### src/rtl/mat_vec_loader.sv
// Fetches vector B and the rows of matrix A over Avalon-MM (one read in flight),
// then streams B serially and A as a diagonal skewed wavefront across ROWS lanes.
module mat_vec_loader #(
    parameter int DATA_WIDTH = 8,
    parameter int ROWS       = 8,
    parameter int COLS       = 8,
    parameter int ADDR_WIDTH = 32
) (
    input  logic                         clk,
    input  logic                         reset_n,
    input  logic                         start,
    input  logic [ADDR_WIDTH-1:0]        base_addr,
    input  logic                         stall,
    output logic [ADDR_WIDTH-1:0]        avm_address,
    output logic                         avm_read,
    input  logic [COLS*DATA_WIDTH-1:0]   avm_readdata,
    input  logic                         avm_readdatavalid,
    input  logic                         avm_waitrequest,
    output logic [ROWS*DATA_WIDTH-1:0]   a_data,
    output logic [ROWS-1:0]              a_valid,
    output logic [DATA_WIDTH-1:0]        b_data,
    output logic                         b_valid,
    output logic                         busy,
    output logic                         done
);
    localparam int W_W  = $clog2(ROWS + 1);
    localparam int T_W  = $clog2(ROWS + COLS);
    localparam int T_W1 = T_W + 1;
    localparam int CI_W = $clog2(COLS);
    localparam int RI_W = $clog2(ROWS);
    localparam logic [T_W-1:0] T_LAST = T_W'(ROWS + COLS - 2);

    localparam logic [2:0] S_IDLE   = 3'd0;
    localparam logic [2:0] S_REQ    = 3'd1;
    localparam logic [2:0] S_WAIT   = 3'd2;
    localparam logic [2:0] S_STREAM = 3'd3;
    localparam logic [2:0] S_DONE   = 3'd4;

    logic [2:0]            r_state, w_state_next;
    logic [ADDR_WIDTH-1:0] r_base;
    logic [W_W-1:0]        r_w, w_w_next;
    logic [T_W-1:0]        r_t, w_t_next;
    logic [DATA_WIDTH-1:0] r_b_buf [COLS];
    logic [DATA_WIDTH-1:0] r_a_buf [ROWS][COLS];
    logic [DATA_WIDTH-1:0] w_elem  [COLS];
    logic [RI_W-1:0]       w_row;
    logic                  w_capture;
    logic                  w_stream_next;
    logic [ROWS-1:0]            w_a_valid_next;
    logic [ROWS*DATA_WIDTH-1:0] w_a_data_next;
    logic                       w_b_valid_next;
    logic [DATA_WIDTH-1:0]      w_b_data_next;

    always_comb begin
        w_state_next = r_state;
        w_w_next     = r_w;
        w_t_next     = r_t;
        case (r_state)
            S_IDLE: begin
                if (start) begin
                    w_state_next = S_REQ;
                    w_w_next     = '0;
                    w_t_next     = '0;
                end
            end
            S_REQ: begin
                if (!avm_waitrequest) w_state_next = S_WAIT;
            end
            S_WAIT: begin
                if (avm_readdatavalid) begin
                    if (r_w == W_W'(ROWS)) begin
                        w_state_next = S_STREAM;
                        w_t_next     = '0;
                    end else begin
                        w_state_next = S_REQ;
                        w_w_next     = r_w + W_W'(1);
                    end
                end
            end
            S_STREAM: begin
                if (!stall) begin
                    if (r_t == T_LAST) w_state_next = S_DONE;
                    else               w_t_next     = r_t + T_W'(1);
                end
            end
            S_DONE:  w_state_next = S_IDLE;
            default: w_state_next = S_IDLE;
        endcase
    end

    assign w_capture     = (r_state == S_WAIT) && avm_readdatavalid;
    assign w_row         = RI_W'(r_w - W_W'(1));
    assign w_stream_next = (w_state_next == S_STREAM);

    assign avm_read    = (r_state == S_REQ);
    assign avm_address = avm_read ? (r_base + ADDR_WIDTH'(r_w)) : '0;
    assign busy        = (r_state != S_IDLE);
    assign done        = (r_state == S_DONE);

    genvar gi;
    // Element 0 sits in the most significant lane of the memory word.
    for (gi = 0; gi < COLS; gi++) begin : g_elem
        assign w_elem[gi] = avm_readdata[(COLS-1-gi)*DATA_WIDTH +: DATA_WIDTH];
    end

    // Lane r carries A[r][t-r] while 0 <= t-r < COLS; the sign bit of the
    // difference rejects lanes the wavefront has not reached yet.
    for (gi = 0; gi < ROWS; gi++) begin : g_lane
        logic [T_W:0] w_diff;
        logic         w_hit;
        assign w_diff = {1'b0, w_t_next} - T_W1'(gi);
        assign w_hit  = w_stream_next && !w_diff[T_W] && (w_diff[T_W-1:0] < T_W'(COLS));
        assign w_a_valid_next[gi] = w_hit;
        assign w_a_data_next[gi*DATA_WIDTH +: DATA_WIDTH] =
            w_hit ? r_a_buf[gi][CI_W'(w_diff[T_W-1:0])] : '0;
    end

    assign w_b_valid_next = w_stream_next && (w_t_next < T_W'(COLS));
    assign w_b_data_next  = w_b_valid_next ? r_b_buf[CI_W'(w_t_next)] : '0;

    always_ff @(posedge clk or negedge reset_n) begin
        if (!reset_n) begin
            r_state <= S_IDLE;
            r_base  <= '0;
            r_w     <= '0;
            r_t     <= '0;
            a_valid <= '0;
            a_data  <= '0;
            b_valid <= 1'b0;
            b_data  <= '0;
        end else begin
            r_state <= w_state_next;
            r_w     <= w_w_next;
            r_t     <= w_t_next;
            if (r_state == S_IDLE && start) r_base <= base_addr;
            a_valid <= w_a_valid_next;
            a_data  <= w_a_data_next;
            b_valid <= w_b_valid_next;
            b_data  <= w_b_data_next;
        end
    end

    // Word 0 of a job is vector B; word k lands in A row k-1.
    always_ff @(posedge clk) begin
        if (w_capture) begin
            for (int j = 0; j < COLS; j++) begin
                if (r_w == '0) r_b_buf[j]        <= w_elem[j];
                else           r_a_buf[w_row][j] <= w_elem[j];
            end
        end
    end
endmodule

### config.mk
export PLATFORM = asap7
export DESIGN_NAME = mat_vec_loader
export DESIGN_NICKNAME = d
export VERILOG_FILES = /design/src/rtl/mat_vec_loader.sv
export SDC_FILE = /design/constraint.sdc
export NUM_CORES = 1
export LEC_CHECK = 0
export BUFFER_PORTS_ARGS = -buffer_cell BUFx2_ASAP7_75t_R
export CORE_MARGIN = 2
export CORE_UTILIZATION = 40
export CORNER = TC
export CTS_CLUSTER_DIAMETER = 20
export DETAILED_ROUTE_END_ITERATION = 8
export MAX_ROUTING_LAYER = M5
export PLACE_DENSITY = 0.66
export SYNTH_ARGS = -nofsm -noshare
export SYNTH_HDL_FRONTEND = slang
export SYNTH_SLANG_ARGS = --single-unit
### constraint.sdc
# times in ps, capacitances in fF
create_clock -name clk -period 500 [get_ports clk]
set_input_delay 100 -clock clk [delete_from_list [all_inputs] [get_ports clk]]
set_output_delay 100 -clock clk [all_outputs]
set_load 3 [all_outputs]
==> flow_summary.toml, run 1 <==
[sta]
drv_slew = 0
setup_ws_ps = -62.5
max-slew-margin-rel_pct = 23.1
finalCriticalPeriod_ps = 562
hold_slack_ps = 18.0
rsz0062_at_grt = "true"
fin_crit_sh_pct = 112
skew_ps = 12.1
setup_violations = 29
timing.fmax_mhz = 1780
tightestPinTransition_ps = 246
finalHoldViolCount = 0

[clocking]
cts_hold_buf = 0
clockBufferDepth = 3
insertion_delay_ps = 105
clock-sinks = 699
h-tree-depth = 2
cts_tree = "built"
ctsRootBufferMaster = "BUFx8"
cts_buffers = 39
clk_pin_slew_worst_paths_ps = 17

[finish]
final_common_cell = "DFFHQNx1"
layout_common_cells = "576 x DFFHQNx1, 541 x AO21x1, 425 x NOR2x1"
layout-drive-gt1-share_pct = 25.8
final_util_pct = 43.6
design_area_um2 = 492
final_cells = 3776
fillers = 5500
area_delta_synth_final_pct = 8.23
fin_nets = 3538
diodes = 0

[yosys]
synth_area_per_cell_um2 = 0.139
ys_types = 44
synth_top_area_share_pct = 37.0
yosysWarnings = 1
ys_ff_latch = 699
yosys.area_share.simple_pct = 19.1
synth_fa_ha_area_share_pct = 0.177
synth_comb_area_leader = "compound AO/OA/AOI/OAI gates"
syn_area_um2 = 454
yosys.area.top_type = "DFFHQNx1"
synthTopCellsByArea = "DFFHQNx1 37%, AO21x1 10%, DFFASRHQNx1 10%"
synth_compound_area_share_pct = 26.4
yosysSeqAreaShare_pct = 47.2
synthCells = 3269
synth-xor-area-share_pct = 0.671

[detailed_routing]
vias = 32000
via_per_inst = 8.46
drtIter0Drc = 977
dr.pass1.iters = 6
m4_length_um = 1390
wl_per_cell_um = 3.46
routedLengthm2_um = 5310
routed.top_layer = "M5"
wl_um = 13100
antenna_left = 0
dr_wl_m3_um = 6070
drc = 0

[critical_path]
cp_slowest_cell = "DFFASRHQNx1"
crit_top_cell = "MAJx2"
worst_setup_path_end_kind = "output port"
cp.arrival_ps = 462
critPathBufInv = 3
crit_path_max_fanout = 5
crit_type = "reg2out"
cp_data_required_time_ps = 400
crit_path_start_kind = "register"
crit_path_cell_trace = "OR2x2 > FAx1 > INVx1 > MAJx2 > MAJx2 > BUFx3 > OR2x6 > OR3x1 > XOR2x2 > AND2x2 > BUFx6f"
max_stage_delay_ps = 60
critPathTopFamily = "simple AND/OR/NAND/NOR gates"

[placement]
dpl-instance-area_um2 = 470
port-buffer-count = 217
dp_hpwl_um = 8100
dp.cells = 3677
gp_congestion = 0.625

[flow_run]
maxCapViolations = 0

[floorplan]
die_w_um = 37.7
die_height_um = 37.7
io_pins = 218
start_util_pct = 40.3
coreArea_mm2 = 0.00113
dieArea_mm2 = 0.00142
num_rows = 124

[grt]
grt_pass1_vias = 26300
overflow = 0
grt_pass1_wl_um = 18100
grt_max_degree = 129
grtUsageTotal_pct = 13.7

[power]
p_leak_nw = 427
vdd.ir_drop.worst_mv = 5.20
powerDensity_mw_per_mm2 = 15100

[run_status]
status = "complete, but fails checks"
failed_checks = "negative setup slack"

[worst_hold_path]
hp-class = "in2reg"
[metrics by stage]
step | setup slack (ps) | TNS, ps | power [mW]
CTS | -72.4 | -1269 | 7.40
global placement | 28.7 | 0 | 6.15
global route | -81.0 | -1707 | 7.64
floorplan | 1.46 | 0 | 5.69
finish | -62.5 | -1176 | 7.44
detailed placement | 27.5 | 0 | 6.16
[path summary, 6_finish.rpt]
path	start	end	slack, ps	cells after the start
max	r_w[0]	avm_address[28]	-62	11
min	base_addr[1]	r_base[1]	18	2
max reg2reg	r_state[1]	a_data[0]	36	9
min reg2reg	r_a_buf[6][47]	r_a_buf[6][47]	65	2
max in group asynchronous	reset_n	a_valid[3]	360	2
min in group asynchronous	reset_n	a_data[49]	18	1
[synth_stat cells, drive strengths merged]
cell	n
DFFHQN	576
AO21	541
NOR2	425
BUF	324
OA21	305
NAND2	280
AND3	147
DFFASRHQN	123
INV	106
OAI22	73
OR3	64
AOI211	43
OA211	40
OA22	34
AND2	33
AO221	19
AOI21	18
OAI21	17
OA222	14
AO33	13
OR2	12
OR4	11
XOR2	10
OA33	9
XNOR2	9
AND4	6
OR5	4
MAJ	3
AO32	2
FA	2
AO211	1
AO22	1
AO31	1
AOI22	1
NOR3	1
TIEHI	1
[cell type report]
type	count	area [um2]	share of cell area, %
flip-flops and latches	699	215	43.6
inverters	106	4.81	0.979
well taps	311	9.07	1.84
tie cells	123	5.38	1.09
repair buffers	326	30.1	6.13
clock buffers	59	14.8	3.00
multi-input cells	2139	211	42.9
clock inverters	13	2.23	0.454
[what timing repair did]
action | 4_1_cts | 5_1_grt
pin swaps | 19 | 20
resized for setup | 25 | 26
setup endpoints to repair | 29 | 30
setup buffers | 13 | 12
[registers in the layout (all words and copies together) (netlist names), 4 cells and up]
| name | flops |
|---|---|
| r_w | 4 |
| a_valid | 8 |
| a_data | 64 |
| r_b_buf | 64 |
| b_data | 8 |
| r_t | 4 |
| r_a_buf | 512 |
| r_base | 32 |
[metal layers]
metal  up-vias  global-route usage [%]
M1       11300                       -
M2       18200                    26.3
M7           -                       -
M4         210                    2.61
M5           0                    1.83
M6           0                       -
M3        2211                    20.6
[where the power goes]
part           switching (mW)  leakage, nW  internal (mW)
Combinational            1.51          257           1.57
Sequential              0.450          146           2.66
Clock                   0.616         24.9          0.634
[worst register-to-register path, stage delays in order, from the launching register on]
cell	delay (ps)
DFFASRHQNx1	88
INVx1	37
AND3x1	48
OAI21x1	29
BUFx6f	32
BUFx24	71
AND3x1	63
AO21x1	26
OAI22x1	18
OA21x2	30
[cells by family (layout without fill, tap and decap cells)]
kind of cell,Yosys count,count (layout)
fa+ha+maj,5,5
xor+xnor,19,19
flops,699,699
simple gates,983,983
buf+inv,430,504
other cells,1,123
compound gates,1132,1132
Note: power is estimated with default switching activity, not from simulation.
==> run 2: changes to the inputs <==
--- a/config.mk
+++ b/config.mk
@@ -6,10 +6,10 @@
 export NUM_CORES = 1
 export LEC_CHECK = 0
 export BUFFER_PORTS_ARGS = -buffer_cell BUFx2_ASAP7_75t_R
-export CORE_MARGIN = 2
 export CORE_UTILIZATION = 40
 export CORNER = TC
 export CTS_CLUSTER_DIAMETER = 20
+export CTS_CLUSTER_SIZE = 28
 export DETAILED_ROUTE_END_ITERATION = 8
 export MAX_ROUTING_LAYER = M5
 export PLACE_DENSITY = 0.66
==> run 2 against run 1 <==
The flow still finishes with violations (negative setup slack). Routed wire length fell by 3.6%. Hold slack worse by 6.9 ps. Combinational power is essentially flat. Final cell count is 0.69% lower. Design area down 1.7%. Global-route usage is 1.2 points higher. Critical endpoint is now avm_address[31]. Largest power group unchanged. Highest routed layer unchanged.
==> flow_summary.toml, run 2 (synthesis gave the netlist of run 1 again) <==
[critical_path]
crit_path_start_kind = "register"
worstReg2RegEnd = "a_data[36]"
worst_setup_path_end_kind = "output port"
crit_type = "reg2out"
worst_r2r_path_depth = 8
rr_startpoint = "r_state[2]"
cp_data_required_time_ps = 400
cp.arrival_ps = 475
r2r_slack_ps = 31
crit_path_max_fanout = 5

[detailed_routing]
drc = 0
wl_um = 12600
wl_per_cell_um = 3.36
routedLengthm2_um = 5030
drtIter0Drc = 964
dr_wl_m3_um = 6020
dr.pass1.iters = 4
via_per_inst = 8.37
antenna_left = 0
m4_length_um = 1270
vias = 31400

[sta]
setup_ws_ps = -75.1
timing.fmax_mhz = 1740
max-slew-margin-rel_pct = 25.9
fin_crit_sh_pct = 115
finalCriticalPeriod_ps = 575
hold_slack_ps = 11.1
rsz0062_at_grt = "true"
setup_violations = 29
skew_ps = 12.9
finalHoldViolCount = 0
drv_slew = 0
tightestPinTransition_ps = 237

[power]
p_clk_share_pct = 13.3
power.switching_mw = 2.49
p_comb_share_pct = 43.2
p_seq_share_pct = 43.5
powerDensity_mw_per_mm2 = 14700
p_int_mw = 4.62
total_power_mw = 7.11
p_leak_nw = 412
power.share.switching_pct = 35.0
vdd.ir_drop.worst_mv = 7.08

[grt]
grt_pass1_vias = 26100
grt_max_degree = 129
grt_pass1_wl_um = 17500
overflow = 0
grtUsageTotal_pct = 14.9

[run_status]
failed_checks = "negative setup slack"
status = "complete, but fails checks"

[finish]
reg.largest.list = "r_a_buf: 512 flops, a_data: 64 flops, r_b_buf: 64 flops"
fin_nets = 3523
layout-drive-gt1-share_pct = 25.2
layout_common_cells = "576 x DFFHQNx1, 541 x AO21x1, 425 x NOR2x1"
largest_register_ffs = 512
area_delta_synth_final_pct = 6.36
final_util_pct = 42.9
final_common_cell = "DFFHQNx1"
final_cells = 3750
diodes = 0
top_register = "r_a_buf"

[clocking]
clock-sinks = 699
h-tree-depth = 1
clockBufferDepth = 3
ctsRootBufferMaster = "BUFx8"
clk_pin_slew_worst_paths_ps = 23
insertion_delay_ps = 107
cts_tree = "built"
cts_buffers = 28

[worst_hold_path]
min-delay-start = "base_addr[27]"
holdPathEnd = "r_base[27]"
whs_path_depth = 2
hp-class = "in2reg"

[floorplan]
start_util_pct = 40.3
io_pins = 218
die_height_um = 35.7
dieArea_mm2 = 0.00127
die_w_um = 35.7
num_rows = 124
coreArea_mm2 = 0.00113

[placement]
dp_slack_ps = 28.1
dp.cells = 3686
gp_congestion = 0.634
port-buffer-count = 217
dp_hpwl_um = 7880

[flow_run]
maxCapViolations = 0
run 2: cell count changes in the layout (fill, tap and decap cells not counted), sizes merged:
cell | previous run | this run
BUF | 385 | 371
CKINVDC | 3 | 1
INV | 116 | 106
run 2: area by class of cell:
class / instances / area (um2)
Fill cell: 5577 / 643
Sequential cell: 699 / 215
Multi-Input combinational cell: 2139 / 210
Timing Repair Buffer: 322 / 28.4
Clock buffer: 49 / 10.1
Tap cell: 311 / 9.07
Tie cell: 123 / 5.38
Inverter: 106 / 4.81
Clock inverter: 1 / 0.379
run 2: stage by stage:
step / cell area [um2] / setup TNS [ps]
global placement: 470 / 0
detailed placement: 470 / 0
global route: 483 / -1748
finish: 483 / -1309
CTS: 483 / -1487
floorplan: 460 / 0
run 2: worst max-delay path by stage:
stage,from,end,slack (ps)
4_1_cts,r_base[0],avm_address[31],-83
6_report,r_base[0],avm_address[31],-75
3_5_place_dp,r_base[15],avm_address[31],28
3_3_place_gp,r_base[15],avm_address[31],29
2_1_floorplan,r_w[0],avm_address[18],1
5_1_grt,r_base[0],avm_address[15],-90
run 2: power by group through the flow:
stage / registers [mW] / logic [mW] / clock network [mW]
floorplan: 3.11 / 2.58 / 0
global placement: 3.16 / 2.99 / 0
detailed placement: 3.16 / 3.00 / 0
CTS: 3.09 / 3.04 / 0.950
global route: 3.12 / 3.19 / 0.989
finish: 3.09 / 3.07 / 0.946
run 2: timing repair:
action                     CTS  global route
resized for setup           27             4
hold endpoints to repair     0             0
hold buffers                 0             0
setup endpoints to repair   29            29
setup buffers               12             3
pin swaps                   23            10
run 2: per-layer routing:
metal  track usage, %  part of all wire, %  vias to the layer above
M7                  -                    0                        -
M3               23.0                   48                     1982
M2               28.9                   40                    17900
M6                  -                    0                        0
M5               1.65                  2.3                        0
M1                  -                    -                    11300
M4               1.96                   10                      186
run 2: worst max-delay path, stage by stage (launching register included):
cell,delay [ps]
DFFASRHQNx1,63
OR2x2,30
FAx1,25
INVx1,16
MAJx2,30
MAJx2,34
OR4x1,48
OR4x1,46
XOR2x2,35
AND2x2,21
BUFx6f,18
==> run 3: changes to the inputs <==
--- a/config.mk
+++ b/config.mk
@@ -5,12 +5,15 @@
 export SDC_FILE = /design/constraint.sdc
 export NUM_CORES = 1
 export LEC_CHECK = 0
+export ABC_CLOCK_PERIOD_IN_PS = 500
 export BUFFER_PORTS_ARGS = -buffer_cell BUFx2_ASAP7_75t_R
 export CORE_UTILIZATION = 40
 export CORNER = TC
+export CTS_BUF_LIST = BUFx4_ASAP7_75t_R BUFx8_ASAP7_75t_R BUFx16f_ASAP7_75t_R
 export CTS_CLUSTER_DIAMETER = 20
 export CTS_CLUSTER_SIZE = 28
 export DETAILED_ROUTE_END_ITERATION = 8
+export HOLD_SLACK_MARGIN = 12.0
 export MAX_ROUTING_LAYER = M5
 export PLACE_DENSITY = 0.66
 export SYNTH_ARGS = -nofsm -noshare
==> run 3 against run 2 <==
The run still ends with negative setup slack unresolved. First-iteration DRC count fell by 1.1%. Maximum frequency fell by 0.12%. Sequential share of layout area fell by 0.26 points. Hold slack improved by 11 ps. Design area rose by 0.60%. Clock power rose by 3.5%. Count of clock-buffer cells in the layout did not move. Via count rose by 0.27%. Power rose by 0.49%. Largest power group unchanged. Highest routed layer unchanged.
==> flow_summary.toml, run 3 (synthesis gave the netlist of run 1 again) <==
[sta]
tightestPinTransition_ps = 226
timing.fmax_mhz = 1740
setup_violations = 29
rsz0062_at_grt = "true"
drv_slew = 0
fin_crit_sh_pct = 115
finalCriticalPeriod_ps = 576
hold_slack_ps = 22.4
setup_ws_ps = -75.8
max-slew-margin-rel_pct = 29.3
skew_ps = 13.4
finalHoldViolCount = 0

[placement]
dp_hpwl_um = 7880
port-buffer-count = 217
gp_congestion = 0.634

[detailed_routing]
routedLengthm2_um = 5020
drtIter0Drc = 953
wl_um = 12600
dr.pass1.iters = 4
vias = 31500
m4_length_um = 1290
dr_wl_m3_um = 6030
via_per_inst = 8.32
antenna_left = 0
drc = 0
wl_per_cell_um = 3.34

[floorplan]
die_height_um = 35.7
num_rows = 124
dieArea_mm2 = 0.00127
die_w_um = 35.7
io_pins = 218
start_util_pct = 40.3
coreArea_mm2 = 0.00113

[power]
p_seq_share_pct = 43.3
vdd.ir_drop.worst_mv = 6.78
powerDensity_mw_per_mm2 = 14700
power.switching_mw = 2.49
p_comb_share_pct = 43.0
p_leak_nw = 415
p_int_mw = 4.65
power.share.switching_pct = 34.8
p_clk_share_pct = 13.7
total_power_mw = 7.14

[critical_path]
critPathTopFamily = "simple AND/OR/NAND/NOR gates"
max_stage_delay_ps = 63
critPathBufInv = 2
crit_path_start_kind = "register"
crit_path_cell_trace = "OR2x2 > FAx1 > INVx1 > MAJx2 > MAJx2 > OR4x1 > OR4x1 > XOR2x2 > AND2x2 > BUFx6f"
crit_path_max_fanout = 5
crit_type = "reg2out"
cp.arrival_ps = 476
cp_data_required_time_ps = 400
worst_setup_path_end_kind = "output port"
cp_slowest_cell = "DFFASRHQNx1"

[grt]
grt_max_degree = 129
grtUsageTotal_pct = 14.9
grt_pass1_vias = 26200
grt_pass1_wl_um = 17600
overflow = 0

[finish]
top_register = "r_a_buf"
layout_common_cells = "576 x DFFHQNx1, 541 x AO21x1, 425 x NOR2x1"
final_common_cell = "DFFHQNx1"
diodes = 0
fillers = 5565
final_util_pct = 43.2
largest_register_ffs = 512
area_delta_synth_final_pct = 7.00
reg.largest.list = "r_a_buf: 512 flops, a_data: 64 flops, r_b_buf: 64 flops"
layout-drive-gt1-share_pct = 25.9
fin_nets = 3555

[clocking]
ctsRootBufferMaster = "BUFx8"
insertion_delay_ps = 108
clock-sinks = 699
cts_tree = "built"
h-tree-depth = 1
clk_pin_slew_worst_paths_ps = 23
cts_buffers = 28
clockBufferDepth = 3

[run_status]
failed_checks = "negative setup slack"
status = "complete, but fails checks"

[worst_hold_path]
hp-class = "in2reg"

[flow_run]
maxCapViolations = 0
[run 3: worst paths after layout]
path	startpoint	end	slack, ps	cells past startpoint
setup / recovery	r_base[0]	avm_address[31]	-76	10
hold / removal	stall	r_state[2]	22	3
setup reg to reg	r_state[2]	a_data[32]	30	8
hold reg to reg	r_b_buf[6][2]	r_b_buf[6][2]	65	2
max in group asynchronous	reset_n	r_base[28]	359	3
min in group asynchronous	reset_n	b_data[1]	28	2
[run 3: per-stage QoR]
stage          area (um2)  TNS [ps]  setup WS (ps)  cells
2_1_floorplan         460         0           1.46   3391
3_3_place_gp          470         0           28.6   3686
3_5_place_dp          470         0           28.1   3686
4_1_cts               486     -1489          -83.2   3778
5_1_grt               486     -1753          -89.9   3782
6_report              486     -1321          -75.8   3782
[run 3: cell type report]
type | instances | area, um2 | share of cell area, %
Clock buffer | 49 | 10.7 | 2.20
Clock inverter | 1 | 0.379 | 0.0780
Inverter | 106 | 4.81 | 0.990
Multi-Input combinational cell | 2139 | 210 | 43.3
Sequential cell | 699 | 215 | 44.2
Tap cell | 311 | 9.07 | 1.87
Tie cell | 123 | 5.38 | 1.11
Timing Repair Buffer | 354 | 30.7 | 6.32
[run 3: worst min-delay path, stage by stage]
cell	delay (ps)
BUFx2	18
OR3x1	17
NOR2x1	9
[run 3: layer usage]
layer  global-route usage (%)  part of all wire [%]
M2                       29.0                    40
M3                       23.1                    48
M4                       1.92                    10
M5                       1.64                   2.3
M6                          -                     0
M7                          -                     0
[run 3: power groups by stage]
stage	Sequential, mW	Combinational [mW]	Clock [mW]
floorplan	3.11	2.58	0
global placement	3.16	2.99	0
detailed placement	3.16	3.00	0
CTS	3.09	3.05	0.983
global route	3.12	3.19	1.02
finish	3.09	3.07	0.979
[run 3: what timing repair did]
item	4_1_cts	5_1_grt
pin swaps	23	10
setup endpoints to repair	29	29
hold buffers	31	1
setup buffers	12	3
resized for setup	27	3
hold endpoints to repair	31	3
